[config.mk]
export PLATFORM = asap7
export DESIGN_NAME = cam_table_ctrl
export DESIGN_NICKNAME = d
export VERILOG_FILES = /design/src/rtl/cam_pkg.sv /design/src/rtl/cam_free_alloc.sv /design/src/rtl/priority_encoder.sv /design/src/rtl/cam_table_ctrl.sv
export SDC_FILE = /design/constraint.sdc
export NUM_CORES = 1
export LEC_CHECK = 0
export ABC_AREA = 1
export BUFFER_PORTS_ARGS = -buffer_cell BUFx2_ASAP7_75t_R
export CORE_ASPECT_RATIO = 1.2
export CORE_MARGIN = 2
export CORE_UTILIZATION = 40
export CORNER = BC
export CTS_CLUSTER_SIZE = 28
export DETAILED_ROUTE_END_ITERATION = 6
export GPL_TIMING_DRIVEN = 0
export HOLD_SLACK_MARGIN = 3.0
export PLACE_DENSITY = 0.64
export SLEW_MARGIN = 20
export SYNTH_ARGS = -nofsm -noshare
export SYNTH_HDL_FRONTEND = slang
export SYNTH_SLANG_ARGS = --single-unit
[constraint.sdc]
# times in ps, capacitances in fF
create_clock -name clk -period 400 [get_ports clk]
set_input_delay 40 -clock clk [delete_from_list [all_inputs] [get_ports clk]]
set_output_delay 40 -clock clk [all_outputs]
set_load 2 [all_outputs]
[src/rtl/cam_pkg.sv]
// Shared encodings for the CAM table controller: command ops, response status codes and
// controller states.
package cam_pkg;

   localparam logic OP_INSERT = 1'b0;
   localparam logic OP_DELETE = 1'b1;

   localparam logic [1:0] ST_INSERTED  = 2'd0;
   localparam logic [1:0] ST_EXISTS    = 2'd1;
   localparam logic [1:0] ST_FULL      = 2'd2;
   localparam logic [1:0] ST_NOT_FOUND = 2'd3;

   typedef enum logic [2:0] {
      StInit,
      StIdle,
      StLookup,
      StEval,
      StWrite,
      StWait,
      StResp
   } state_e;

endpackage

[src/rtl/cam_free_alloc.sv]
// Free-entry allocator: lowest clear bit of the occupancy bitmap and a full flag.
module cam_free_alloc #(
   parameter int unsigned AddrW = 5
) (
   input  logic [(1 << AddrW)-1:0] bitmap_i,
   output logic [AddrW-1:0]        free_idx_o,
   output logic                    full_o
);

   logic any_free;

   priority_encoder #(
      .Width (1 << AddrW),
      .IdxW  (AddrW)
   ) u_enc (
      .in_i    (~bitmap_i),
      .idx_o   (free_idx_o),
      .valid_o (any_free)
   );

   assign full_o = ~any_free;

endmodule

[src/rtl/priority_encoder.sv]
// Combinational priority encoder: index of the lowest set bit of in_i, plus a valid flag.
module priority_encoder #(
   parameter int unsigned Width = 32,
   parameter int unsigned IdxW  = $clog2(Width)
) (
   input  logic [Width-1:0] in_i,
   output logic [IdxW-1:0]  idx_o,
   output logic             valid_o
);

   // Scan from the top down so the lowest set bit is the last one written.
   always_comb begin
      idx_o   = '0;
      valid_o = 1'b0;
      for (int i = Width - 1; i >= 0; i--) begin
         if (in_i[i]) begin
            idx_o   = IdxW'(i);
            valid_o = 1'b1;
         end
      end
   end

endmodule

[src/rtl/cam_table_ctrl.sv]
// Insert/delete request controller for the block-RAM CAM; owns the occupancy bitmap.
// Optional build macro CAM_CTRL_DUP_CHECK_EN enables duplicate-key detection on insert.
module cam_table_ctrl
   import cam_pkg::*;
#(
   parameter int unsigned DATA_WIDTH = 64,
   parameter int unsigned ADDR_WIDTH = 5
) (
   input  logic                  clk,
   input  logic                  rst,
   input  logic [DATA_WIDTH-1:0] req_data,
   input  logic                  req_op,
   input  logic                  req_valid,
   output logic                  req_ready,
   output logic [ADDR_WIDTH-1:0] resp_addr,
   output logic [1:0]            resp_status,
   output logic                  resp_valid,
   input  logic                  resp_ready,
   output logic [ADDR_WIDTH:0]   occupancy,
   output logic [ADDR_WIDTH-1:0] cam_write_addr,
   output logic [DATA_WIDTH-1:0] cam_write_data,
   output logic                  cam_write_delete,
   output logic                  cam_write_enable,
   input  logic                  cam_write_busy,
   output logic [DATA_WIDTH-1:0] cam_compare_data,
   input  logic                  cam_match,
   input  logic [ADDR_WIDTH-1:0] cam_match_addr
);

   localparam int unsigned Depth = 1 << ADDR_WIDTH;
   localparam int unsigned OccW  = ADDR_WIDTH + 1;

   state_e                state_q;
   logic [DATA_WIDTH-1:0] key_q;
   logic                  op_q;
   logic [Depth-1:0]      bitmap_q;
   logic [OccW-1:0]       occupancy_q;
   logic                  wait_first_q;
   logic                  req_ready_q;
   logic                  resp_valid_q;
   logic [1:0]            resp_status_q;
   logic [ADDR_WIDTH-1:0] resp_addr_q;
   logic [ADDR_WIDTH-1:0] write_addr_q;
   logic [DATA_WIDTH-1:0] write_data_q;
   logic                  write_delete_q;
   logic                  write_enable_q;
   logic [DATA_WIDTH-1:0] compare_data_q;

   logic [ADDR_WIDTH-1:0] free_idx;
   logic                  full;
   logic                  dup_hit;

   cam_free_alloc #(
      .AddrW (ADDR_WIDTH)
   ) u_alloc (
      .bitmap_i   (bitmap_q),
      .free_idx_o (free_idx),
      .full_o     (full)
   );

`ifdef CAM_CTRL_DUP_CHECK_EN
   assign dup_hit = cam_match;
`else
   assign dup_hit = 1'b0;
`endif

   always_ff @(posedge clk) begin
      if (rst) begin
         state_q        <= StInit;
         key_q          <= '0;
         op_q           <= OP_INSERT;
         bitmap_q       <= '0;
         occupancy_q    <= '0;
         wait_first_q   <= 1'b0;
         req_ready_q    <= 1'b0;
         resp_valid_q   <= 1'b0;
         resp_status_q  <= ST_INSERTED;
         resp_addr_q    <= '0;
         write_addr_q   <= '0;
         write_data_q   <= '0;
         write_delete_q <= 1'b0;
         write_enable_q <= 1'b0;
         compare_data_q <= '0;
      end else begin
         unique case (state_q)
            StInit: begin
               if (!cam_write_busy) begin
                  req_ready_q <= 1'b1;
                  state_q     <= StIdle;
               end
            end
            StIdle: begin
               if (req_valid) begin
                  key_q          <= req_data;
                  op_q           <= req_op;
                  compare_data_q <= req_data;
                  req_ready_q    <= 1'b0;
                  state_q        <= StLookup;
               end
            end
            StLookup: state_q <= StEval;
            StEval: begin
               if (op_q == OP_DELETE) begin
                  if (cam_match) begin
                     write_addr_q   <= cam_match_addr;
                     write_data_q   <= key_q;
                     write_delete_q <= 1'b1;
                     state_q        <= StWrite;
                  end else begin
                     resp_status_q <= ST_NOT_FOUND;
                     resp_addr_q   <= '0;
                     resp_valid_q  <= 1'b1;
                     state_q       <= StResp;
                  end
               end else if (dup_hit) begin
                  resp_status_q <= ST_EXISTS;
                  resp_addr_q   <= cam_match_addr;
                  resp_valid_q  <= 1'b1;
                  state_q       <= StResp;
               end else if (full) begin
                  resp_status_q <= ST_FULL;
                  resp_addr_q   <= '0;
                  resp_valid_q  <= 1'b1;
                  state_q       <= StResp;
               end else begin
                  write_addr_q   <= free_idx;
                  write_data_q   <= key_q;
                  write_delete_q <= 1'b0;
                  state_q        <= StWrite;
               end
            end
            StWrite: begin
               if (!cam_write_busy) begin
                  write_enable_q <= 1'b1;
                  wait_first_q   <= 1'b1;
                  state_q        <= StWait;
               end
            end
            StWait: begin
               // Busy lags enable by a cycle, so the first WAIT cycle never looks at it.
               write_enable_q <= 1'b0;
               wait_first_q   <= 1'b0;
               if (!wait_first_q && !cam_write_busy) begin
                  bitmap_q[write_addr_q] <= (op_q == OP_INSERT);
                  if (op_q == OP_INSERT) begin
                     occupancy_q <= occupancy_q + OccW'(1);
                  end else begin
                     occupancy_q <= occupancy_q - OccW'(1);
                  end
                  resp_status_q <= ST_INSERTED;
                  resp_addr_q   <= write_addr_q;
                  resp_valid_q  <= 1'b1;
                  state_q       <= StResp;
               end
            end
            StResp: begin
               if (resp_ready) begin
                  resp_valid_q <= 1'b0;
                  req_ready_q  <= 1'b1;
                  state_q      <= StIdle;
               end
            end
            default: state_q <= StInit;
         endcase
      end
   end

   assign req_ready        = req_ready_q;
   assign resp_valid       = resp_valid_q;
   assign resp_status      = resp_status_q;
   assign resp_addr        = resp_addr_q;
   assign occupancy        = occupancy_q;
   assign cam_write_addr   = write_addr_q;
   assign cam_write_data   = write_data_q;
   assign cam_write_delete = write_delete_q;
   assign cam_write_enable = write_enable_q;
   assign cam_compare_data = compare_data_q;

endmodule

==> results of run 1 <==
==> synthesized netlist by cell type <==
| master | instances |
|---|---|
| INVx2_ASAP7_75t_R | 2 |
| AND4x1_ASAP7_75t_R | 4 |
| BUFx2_ASAP7_75t_R | 56 |
| AND5x1_ASAP7_75t_R | 8 |
| AND2x2_ASAP7_75t_R | 14 |
| FAx1_ASAP7_75t_R | 1 |
| INVx1_ASAP7_75t_R | 189 |
| BUFx6f_ASAP7_75t_R | 1 |
| NOR2x2_ASAP7_75t_R | 1 |
| AND5x2_ASAP7_75t_R | 1 |
| NOR2x1_ASAP7_75t_R | 19 |
| NAND2x2_ASAP7_75t_R | 1 |
| AOI211x1_ASAP7_75t_R | 2 |
| AOI21x1_ASAP7_75t_R | 15 |
| AND3x1_ASAP7_75t_R | 9 |
| OR4x1_ASAP7_75t_R | 3 |
| AO32x1_ASAP7_75t_R | 5 |
| DFFHQNx1_ASAP7_75t_R | 186 |
| AO22x1_ASAP7_75t_R | 6 |
| OR3x1_ASAP7_75t_R | 1 |
| AO21x1_ASAP7_75t_R | 12 |
| NAND2x1_ASAP7_75t_R | 138 |
| OA21x2_ASAP7_75t_R | 152 |
| AND2x4_ASAP7_75t_R | 3 |
| AOI221x1_ASAP7_75t_R | 2 |
| XOR2x2_ASAP7_75t_R | 6 |
| OA211x2_ASAP7_75t_R | 99 |
| INVx5_ASAP7_75t_R | 1 |
| OAI21x1_ASAP7_75t_R | 14 |
==> state kept, by name, summed over array words and instances (netlist names) <==
| signal | cells |
|---|---|
| bitmap_q | 32 |
| cam_compare_data | 64 |
| cam_write_addr | 5 |
| cam_write_data | 64 |
| cam_write_delete | 1 |
| cam_write_enable | 1 |
| occupancy | 6 |
| op_q | 1 |
| req_ready | 1 |
| resp_addr | 5 |
| resp_status | 2 |
| resp_valid | 1 |
| state_q | 3 |
==> repair_timing <==
action,4_1_cts,5_1_grt
setup endpoints to repair,0,0
hold buffers,72,1
hold endpoints to repair,73,1
==> metal layers <==
layer | track usage, % | share of wire (%)
M3 | 16.1 | 45
M2 | 19.5 | 41
M4 | 2.83 | 10
M5 | 2.32 | 3.8
M6 | 0 | 0
M7 | 0 | 0
==> tightest hold or removal path, delay by kind of cell <==
family	cells	cell delay (ps)
compound gates	1	8
buf+inv	2	31
==> worst paths after layout <==
kind / from / to / slack (ps) / depth (start not counted)
min: rst / resp_status[1] / 5 / 3
min reg2reg: occupancy[1] / occupancy[1] / 39 / 1
max: bitmap_q[15] / cam_write_data[60] / 114 / 11
max reg2reg: bitmap_q[15] / cam_write_data[60] / 114 / 11
==> where the power goes <==
part           total, uW  internal (uW)  switching (uW)  leakage [uW]
Sequential          1020            943            72.6        0.0305
Combinational        869            413             456        0.0617
Clock                666            369             297       0.00563
==> final cells by class <==
class / count / area (um^2)
plain buffers: 57 / 4.23
clock buffers: 22 / 4.91
clock inverters: 10 / 1.72
fillers: 1595 / 141
inverters: 192 / 8.49
multi-input cells: 516 / 53.3
flip-flops and latches: 186 / 54.2
well taps: 138 / 4.02
repair buffers: 297 / 21.7
==> layout by cell type, fill, tap and decap left out, types with 4 or more instances in the layout <==
| master | count |
|---|---|
| AND4x1_ASAP7_75t_R | 4 |
| OA21x2_ASAP7_75t_R | 152 |
| BUFx2_ASAP7_75t_R | 353 |
| OAI21x1_ASAP7_75t_R | 14 |
| AOI21x1_ASAP7_75t_R | 15 |
| NOR2x1_ASAP7_75t_R | 19 |
| NAND2x1_ASAP7_75t_R | 138 |
| AO22x1_ASAP7_75t_R | 6 |
| AND3x1_ASAP7_75t_R | 9 |
| AND2x2_ASAP7_75t_R | 14 |
| DFFHQNx1_ASAP7_75t_R | 186 |
| XOR2x2_ASAP7_75t_R | 6 |
| AO32x1_ASAP7_75t_R | 5 |
| BUFx10_ASAP7_75t_R | 16 |
| AND5x1_ASAP7_75t_R | 8 |
| INVx1_ASAP7_75t_R | 189 |
| OA211x2_ASAP7_75t_R | 99 |
| AO21x1_ASAP7_75t_R | 12 |
==> cells by family (layout without fill, tap and decap cells) <==
group / count (synthesis) / count (layout)
XOR/XNOR: 6 / 6
adder cells (fa/ha/maj): 1 / 1
AO/OA/AOI/OAI: 307 / 307
buffers and inverters: 249 / 578
AND/OR/NAND/NOR: 202 / 202
flip-flops: 186 / 186
==> metrics by stage <==
stage          std cells  hold slack [ps]  power, uW  worst slack [ps]
2_1_floorplan        951             37.4       1660               146
3_3_place_gp        1313             38.4       1890               117
3_5_place_dp        1313             39.1       1900               118
4_1_cts             1417             3.03       2570               117
5_1_grt             1418             3.07       2630               107
6_report            1418             5.36       2550               114
==> flow_metrics.tcl, run 1 <==
set metrics [dict create \
    core-area_um2 294 \
    layout-drive-gt1-share_pct 52.0 \
    finalSetupViolCount 0 \
    worst_ir_drop_vdd_v 0.00659 \
    finalNetCount 1344 \
    maxSlewHeadroom_pct 75.9 \
    timing.critical_path.max_delay_family "buffers and inverters" \
    finalCriticalPeriod_ps 286 \
    dpl_cell_area_um2 141 \
    cts_repair_resize_count 0 \
    grt_max_degree 18 \
    final_hold_viol_count 0 \
    clock_skew_ps 5.36 \
    routed_wire_length_per_instance_um 2.27 \
    placement.io_buffers 224 \
    drt-pass1-iter-count 4 \
    worstMarginPinSlew_ps 77.1 \
    critical_path_class "register to register" \
    critical_path.startpoint_type "register" \
    drv.max_cap_violation_count 0 \
    cp_slowest_cell "DFFHQNx1_ASAP7_75t_R" \
    synth.yosys.seq_area_share_pct 45.1 \
    initial_utilization_pct 40.9 \
    clock_tree.root_cell "BUFx4_ASAP7_75t_R" \
    cts.htree.levels 4 \
    total_setup_buffers_inserted_after_cts 0 \
    clock.fmax_mhz 3490 \
    critical_path.n_buffers_inverters 5 \
    vias_per_cell 6.68 \
    timing.critical_path.slowest_cell_delay_ps 50 \
    synth_simple_gate_area_share_pct 15.4 \
    combinational_family_with_the_most_area_after_synthesis "compound AO/OA/AOI/OAI gates" \
    initialDrtViolationCount 212 \
    fp.dieArea_um2 456 \
    tritoncts.num_buffers 17 \
    mappedNetlistNets 1028 \
    final.period_utilization_pct 71.6 \
    power_density_mw_per_mm2 16700 \
    setup_tns_ps 0 \
    postLayoutCoreUtil_pct 51.9 \
    grt_pass1_wl_mm 4.85 \
    critPathCaptureType "register" \
    cts_tree "done" \
    power.static_leakage_uw 0.0979 \
    maxSlewViolCount 0 \
    grt_use_total_pct 8.35 \
    share_of_the_synthesized_area_in_compound_gates_ao_oa_aoi_oai_pct 28.0 \
    yosys.area.top_type "DFFHQNx1_ASAP7_75t_R" \
    first_global_vias 8587 \
    mappedNetlistArea_um2 120 \
    min-delay-path-class "input pin to register" \
    vias 9473 \
    place_congestion 0.553 \
    n_antenna_cell 0 \
    placement_rows 69 \
    post_route_standard_cell_area_excluding_fillers_um2 153 \
    crit_fanout 10 \
    layout_overhead_on_the_synthesized_area_pct 26.9 \
    crit_arrival_ps 346 \
    cp_cell_sequence "INVx1 -> AND4x1 -> AND2x4 -> AND5x2 -> AO21x1 -> AO21x1 -> BUFx6f -> INVx5 -> BUFx2 -> BUFx2 -> OA21x2" \
    post_synth_num_cell_types 29 \
    drcViolationCount 0 \
    syn_inst 951 \
    antenna_violating_nets_post_route 0 \
    syn-mean-instance-area_um2 0.126 \
    fp.dieW_um 19.8 \
    num_io_pins 226 \
    worst_ep_required_time_ps 459 \
    detail_route.wirelength.m2_mm 1.31 \
    status "complete, no violations" \
    routed-wl-m3_mm 1.46 \
    routed-wl-m4_um 329 \
    ys_ff_latch 186 \
    clkSinkCount 186 \
    worstSkewPairLatency_ps 65 \
    globalRoute.totalOverflow 0 \
    hpwl_mm 2.51 \
    cts.reportedPaths.clkPinSlew_ps 15 \
    post_synth_fa_ha_maj_area_fraction_pct 0.170 \
    clock_path_buffers 2 \
    synth_top_cells_by_area "DFFHQNx1_ASAP7_75t_R 45%, OA21x2_ASAP7_75t_R 13%, NAND2x1_ASAP7_75t_R 10%" \
    synth_top_cell_area_share_pct 45.1 \
    share_of_the_synthesized_netlist_area_taken_by_xor_and_xnor_gates_pct 0.800 \
    synth.yosys.warnings 1 \
    route.final.wire_length_mm 3.22 \
    setup_repair_after_global_routing_missed_its_margin "false" \
    floorplan.die.height_um 23.0 \
]
No activity file was read; power rests on OpenSTA's default activity.
==> run 2: changes to the inputs <==
Clock period 400 ps to 290 ps, I/O delays scaled along.
==> flow_metrics.tcl, run 2 (same netlist as run 1, synthesis figures left out) <==
set metrics [dict create \
    status "complete, no violations" \
    worstSkewPairLatency_ps 65 \
    layout-drive-gt1-share_pct 54.7 \
    floorplan.die.height_um 23.0 \
    final_hold_viol_count 0 \
    timing.hold.ws_ps 5.99 \
    clock_skew_ps 4.90 \
    tritoncts.num_buffers 17 \
    placement.io_buffers 224 \
    critical_path.n_buffers_inverters 3 \
    routed_wire_length_per_instance_um 2.19 \
    power_density_mw_per_mm2 22400 \
    layout_overhead_on_the_synthesized_area_pct 31.3 \
    drcViolationCount 0 \
    setup_repair_after_global_routing_missed_its_margin "false" \
    antenna_violating_nets_post_route 0 \
    crit_fanout 9 \
    grt_use_total_pct 8.47 \
    cts_tree "done" \
    layout.cells.most_common_list "421 x BUFx2_ASAP7_75t_R, 189 x INVx1_ASAP7_75t_R, 185 x DFFHQNx1_ASAP7_75t_R, 152 x OA21x2_ASAP7_75t_R, 138 x NAND2x1_ASAP7_75t_R" \
    critical_path.startpoint_type "register" \
    place_congestion 0.553 \
    layout.cells.most_common "BUFx2_ASAP7_75t_R" \
    clock_tree.root_cell "BUFx4_ASAP7_75t_R" \
    vias_per_cell 6.52 \
    crit_arrival_ps 339 \
    grt_pass1_wl_mm 4.94 \
    clock_path_buffers 2 \
    num_io_pins 226 \
    initial_utilization_pct 40.9 \
    timing.critical_path.slowest_cell_delay_ps 49 \
    critical_path_class "register to register" \
    core-area_um2 294 \
    min-delay-path-class "input pin to register" \
    fp.dieArea_um2 456 \
    globalRoute.totalOverflow 0 \
    vias 9710 \
    route.final.wire_length_mm 3.27 \
    clock.fmax_mhz 3570 \
    critPathCaptureType "register" \
    finalCriticalPeriod_ps 280 \
    setup_tns_ps 0 \
    fp.dieW_um 19.8 \
    hpwl_mm 2.51 \
    cts.reportedPaths.clkPinSlew_ps 15 \
    grt_max_degree 18 \
    worstMarginPinSlew_ps 75.7 \
    cts.htree.levels 4 \
    finalSetupViolCount 0 \
    timing.critical_path.max_delay_family "simple AND/OR/NAND/NOR gates" \
    finalNetCount 1416 \
    worst_path_most_repeated_cell "AND2x4_ASAP7_75t_R" \
    final.period_utilization_pct 96.7 \
    drv.max_cap_violation_count 0 \
    maxSlewHeadroom_pct 76.3 \
    clkSinkCount 186 \
    first_global_vias 8935 \
    worst_ir_drop_vdd_v 0.00921 \
    cp_slowest_cell "DFFHQNx1_ASAP7_75t_R" \
    power.static_leakage_uw 0.101 \
    initialDrtViolationCount 206 \
    drt-pass1-iter-count 4 \
    worst_ep_required_time_ps 349 \
    n_antenna_cell 0 \
    cp_cell_sequence "INVx1 -> AND4x1 -> AND2x4 -> AND5x2 -> AO21x1 -> AO21x1 -> BUFx6f -> INVx5 -> NOR2x2 -> NAND2x2 -> AND2x4 -> AO32x1 -> AND2x4" \
    maxSlewViolCount 0 \
    placement_rows 69 \
]
-- run 2: changes by cell type in the layout (fill, tap and decap cells not counted), sizes merged --
cell  before  now
BUF      376  448
-- run 2: cell type report --
| type | count | area (um^2) |
|---|---|---|
| Sequential cell | 186 | 54.3 |
| Clock inverter | 10 | 1.72 |
| Timing Repair Buffer | 369 | 26.9 |
| Inverter | 192 | 8.49 |
| Fill cell | 1597 | 136 |
| Multi-Input combinational cell | 516 | 53.3 |
| Clock buffer | 22 | 4.91 |
| Buffer | 57 | 4.26 |
| Tap cell | 138 | 4.02 |
-- run 2: tightest hold or removal path, cell delays in order --
cell                delay (ps)
BUFx2_ASAP7_75t_R           11
AO32x1_ASAP7_75t_R          13
OA21x2_ASAP7_75t_R          17
OA21x2_ASAP7_75t_R          12
-- run 2: final timing paths --
kind | end | start | slack (ps) | cells past startpoint
hold / removal | cam_write_addr[4] | cam_match_addr[4] | 6 | 4
setup reg to reg | resp_status[0] | bitmap_q[14] | 10 | 13
hold reg to reg | occupancy[1] | occupancy[1] | 39 | 1
setup / recovery | resp_status[0] | bitmap_q[14] | 10 | 13
-- run 2: where the power goes --
part,switching [uW],internal (uW),total (uW),leakage (uW)
clock network,410,509,919,0.00563
logic,635,586,1220,0.0651
registers,100,1300,1400,0.0306
-- run 2: timing repair --
action | in CTS | in global routing
hold buffers | 143 | 0
endpoints found under the setup margin | 0 | 19
gates resized for setup | 0 | 3
setup buffers | 0 | 2
endpoints found under the hold margin | 74 | 0
-- run 2: metal layers --
| metal | GRT usage, % | vias to the layer above | wire length [um] |
|---|---|---|---|
| M2 | 19.6 | 5191 | 1320 |
| M5 | 2.13 | 0 | 110 |
| M7 | 0 | - | 0 |
| M4 | 2.79 | 115 | 323 |
| M3 | 16.6 | 536 | 1510 |
| M6 | 0 | 0 | 0 |
| M1 | - | 3868 | - |
-- run 2: through the flow --
stage / cell area, um^2 / power [uW] / setup slack (ps) / cells / utilization, %
after floorplan: 120 / 2290 / 36.4 / 951 / -
after global placement: 141 / 2610 / 7.21 / 1313 / 47.9
after detailed placement: 141 / 2620 / 7.77 / 1313 / 47.9
after CTS: 158 / 3560 / 7.16 / 1488 / 53.7
final: 158 / 3540 / 9.66 / 1490 / 53.7
after global routing: 158 / 3650 / 0.337 / 1490 / 53.7
==> run 3: changes to the inputs <==
Settings changed: PLACE_DENSITY 0.64 to 0.63, SYNTH_HIERARCHICAL from default to 1, SYNTH_MINIMUM_KEEP_SIZE from default to 0.
==> flow_metrics.tcl, run 3 <==
set metrics [dict create \
    timing.critical_path.from "bitmap_q[1]" \
    fp.dieW_um 20.6 \
    worstSkewPairLatency_ps 68 \
    synth_top_cell_area_share_pct 41.0 \
    drv.max_cap_violation_count 0 \
    power.total_uw 3280 \
    yosys_most_used_dff "DFFHQNx1_ASAP7_75t_R" \
    timing.critical_path.slowest_cell_delay_ps 35 \
    mappedNetlistArea_um2 132 \
    worstRegToRegCells 15 \
    place_congestion 0.585 \
    clock.fmax_mhz 3520 \
    finalSetupViolCount 0 \
    layout-drive-gt1-share_pct 52.8 \
    worst_ep_required_time_ps 349 \
    crit_fanout 10 \
    first_global_vias 9763 \
    worst_ir_drop_vdd_v 0.00623 \
    cts.reportedPaths.clkPinSlew_ps 16 \
    vias_per_cell 6.18 \
    antenna_violating_nets_post_route 0 \
    cts_tree "done" \
    r2r_start "bitmap_q[1]" \
    post-route-worst-setup-slack_ps 6.24 \
    worstMarginPinSlew_ps 68.3 \
    post_route_standard_cell_area_excluding_fillers_um2 171 \
    mappedNetlistNets 1149 \
    post_synth_num_cell_types 31 \
    hpwl_mm 2.67 \
    syn_inst 1072 \
    placement.io_buffers 224 \
    min-delay-path-class "input pin to register" \
    drcViolationCount 0 \
    clock_path_buffers 2 \
    num_io_pins 226 \
    beginning_of_the_worst_hold_path "req_data[37]" \
    initial_utilization_pct 40.6 \
    syn-mean-instance-area_um2 0.123 \
    globalRoute.totalOverflow 0 \
    grt_use_total_pct 8.39 \
    route.final.wire_length_mm 3.43 \
    finalNetCount 1552 \
    layout.cells.non_filler 1634 \
    placement.setup.worst_slack_ps -10.8 \
    tritoncts.num_buffers 17 \
    final.period_utilization_pct 97.8 \
    critPathCaptureType "register" \
    dpl_cell_area_um2 153 \
    worst_hold_path_stage_count 4 \
    vias 10100 \
    crit_arrival_ps 343 \
    critical_path.startpoint_type "register" \
    yosys-top-cells-count "217 x INVx1_ASAP7_75t_R, 186 x DFFHQNx1_ASAP7_75t_R, 142 x OA21x2_ASAP7_75t_R" \
    synth.yosys.seq_area_share_pct 41.0 \
    status "complete, no violations" \
    synth.yosys.warnings 34 \
    final.fill_count 1763 \
    ys_ff_latch 186 \
    power_density_mw_per_mm2 19100 \
    finalCriticalPeriod_ps 284 \
    n_antenna_cell 0 \
    synth.most_common_cell "INVx1_ASAP7_75t_R" \
    fp.dieArea_um2 492 \
    initialDrtViolationCount 155 \
    clock_skew_ps 8.17 \
    synth_top_cells_by_area "DFFHQNx1_ASAP7_75t_R 41%, OA21x2_ASAP7_75t_R 11%, INVx1_ASAP7_75t_R 7.2%" \
    floorplan.die.height_um 23.9 \
    layout_overhead_on_the_synthesized_area_pct 29.7 \
    clkSinkCount 186 \
    placement_rows 73 \
    power.static_leakage_uw 0.119 \
    maxSlewHeadroom_pct 78.7 \
    cts.htree.levels 4 \
    critical_path_class "register to register" \
    routed_wire_length_per_instance_um 2.10 \
    maxSlewViolCount 0 \
    layout.cells.most_common "BUFx2_ASAP7_75t_R" \
    cp_slowest_cell "DFFHQNx1_ASAP7_75t_R" \
    drt-pass1-iter-count 4 \
    layout.cells.most_common_list "416 x BUFx2_ASAP7_75t_R, 211 x INVx1_ASAP7_75t_R, 186 x DFFHQNx1_ASAP7_75t_R, 142 x OA21x2_ASAP7_75t_R, 92 x NAND2x1_ASAP7_75t_R" \
    cp_cell_sequence "INVx1 -> INVx3 -> OR4x1 -> OR4x1 -> INVx1 -> AND2x2 -> NAND2x1 -> INVx3 -> NOR2x1 -> NOR2x1 -> NOR2x2 -> BUFx6f -> BUFx4f -> OA21x2 -> OA21x2" \
    clock_tree.root_cell "BUFx4_ASAP7_75t_R" \
    yosys.area.top_type "DFFHQNx1_ASAP7_75t_R" \
    setup_repair_after_global_routing_missed_its_margin "true" \
    core-area_um2 326 \
    synth-async-reset-ratio_pct 0 \
    timing.hold.ws_ps 4.82 \
    grt_pass1_wl_mm 5.18 \
    post_placement_cell_count 1442 \
    final_hold_viol_count 0 \
    grt_max_degree 17 \
]
## run 3: logic make-up (layout without fill, tap and decap cells)
group / Yosys count / count (layout) / synth area share [%]
buffers and inverters: 331 / 747 / 13.7
xor gates and xnor gates: 7 / 7 / 0.849
and+or+nand+nor: 211 / 211 / 16.3
adders and majority gates: 1 / 1 / 0.154
AOI/OAI and AO/OA: 336 / 336 / 28.0
DFF: 186 / 186 / 41.0
## run 3: power by group
| group | switching, uW | internal [uW] |
|---|---|---|
| logic | 556 | 491 |
| registers | 80.1 | 1220 |
| clock network | 396 | 531 |
| total | 1030 | 2240 |
## run 3: repair_timing
action	in CTS	in global routing
pin swaps	1	6
hold buffers	142	7
resized for setup	5	21
endpoints found under the hold margin	102	7
setup buffers	2	9
endpoints found under the setup margin	72	78
## run 3: critical path: cells and delay by family (launching register included)
family / cells / cell delay, ps
buffers and inverters: 6 / 74
flip-flops: 1 / 35
AND/OR/NAND/NOR: 7 / 132
AO/OA/AOI/OAI: 2 / 30
## run 3: layout make-up
cell class	count	area, um^2	area share (%)
flip-flops and latches	186	54.2	31.6
well taps	146	4.26	2.48
plain buffers	65	5.44	3.17
repair buffers	384	28.3	16.5
clock inverters	8	0.977	0.570
inverters	266	13.0	7.61
clock buffers	24	5.26	3.07
multi-input cells	555	59.9	34.9
## run 3: stage by stage
stage / setup TNS (ps) / utilization [%]
after detailed placement: -509 / 46.9
after CTS: 0 / 52.1
after floorplan: 0 / -
final: 0 / 52.6
after global placement: -518 / 46.9
after global routing: -48.4 / 52.6
## run 3: final timing paths
| kind | to | slack [ps] |
|---|---|---|
| setup / recovery | cam_write_data[16] | 6 |
| hold / removal | cam_compare_data[37] | 5 |
| setup reg to reg | cam_write_data[16] | 6 |
| hold reg to reg | resp_valid | 45 |
## run 3: per-layer routing
layer | up-vias | GRT usage, % | wire length (um)
M1 | 4176 | - | -
M2 | 5295 | 14.9 | 1180
M3 | 475 | 17.8 | 1690
M4 | 143 | 6.03 | 429
M5 | 4 | 2.15 | 133
M6 | 0 | 0 | 0
M7 | - | 0 | 0
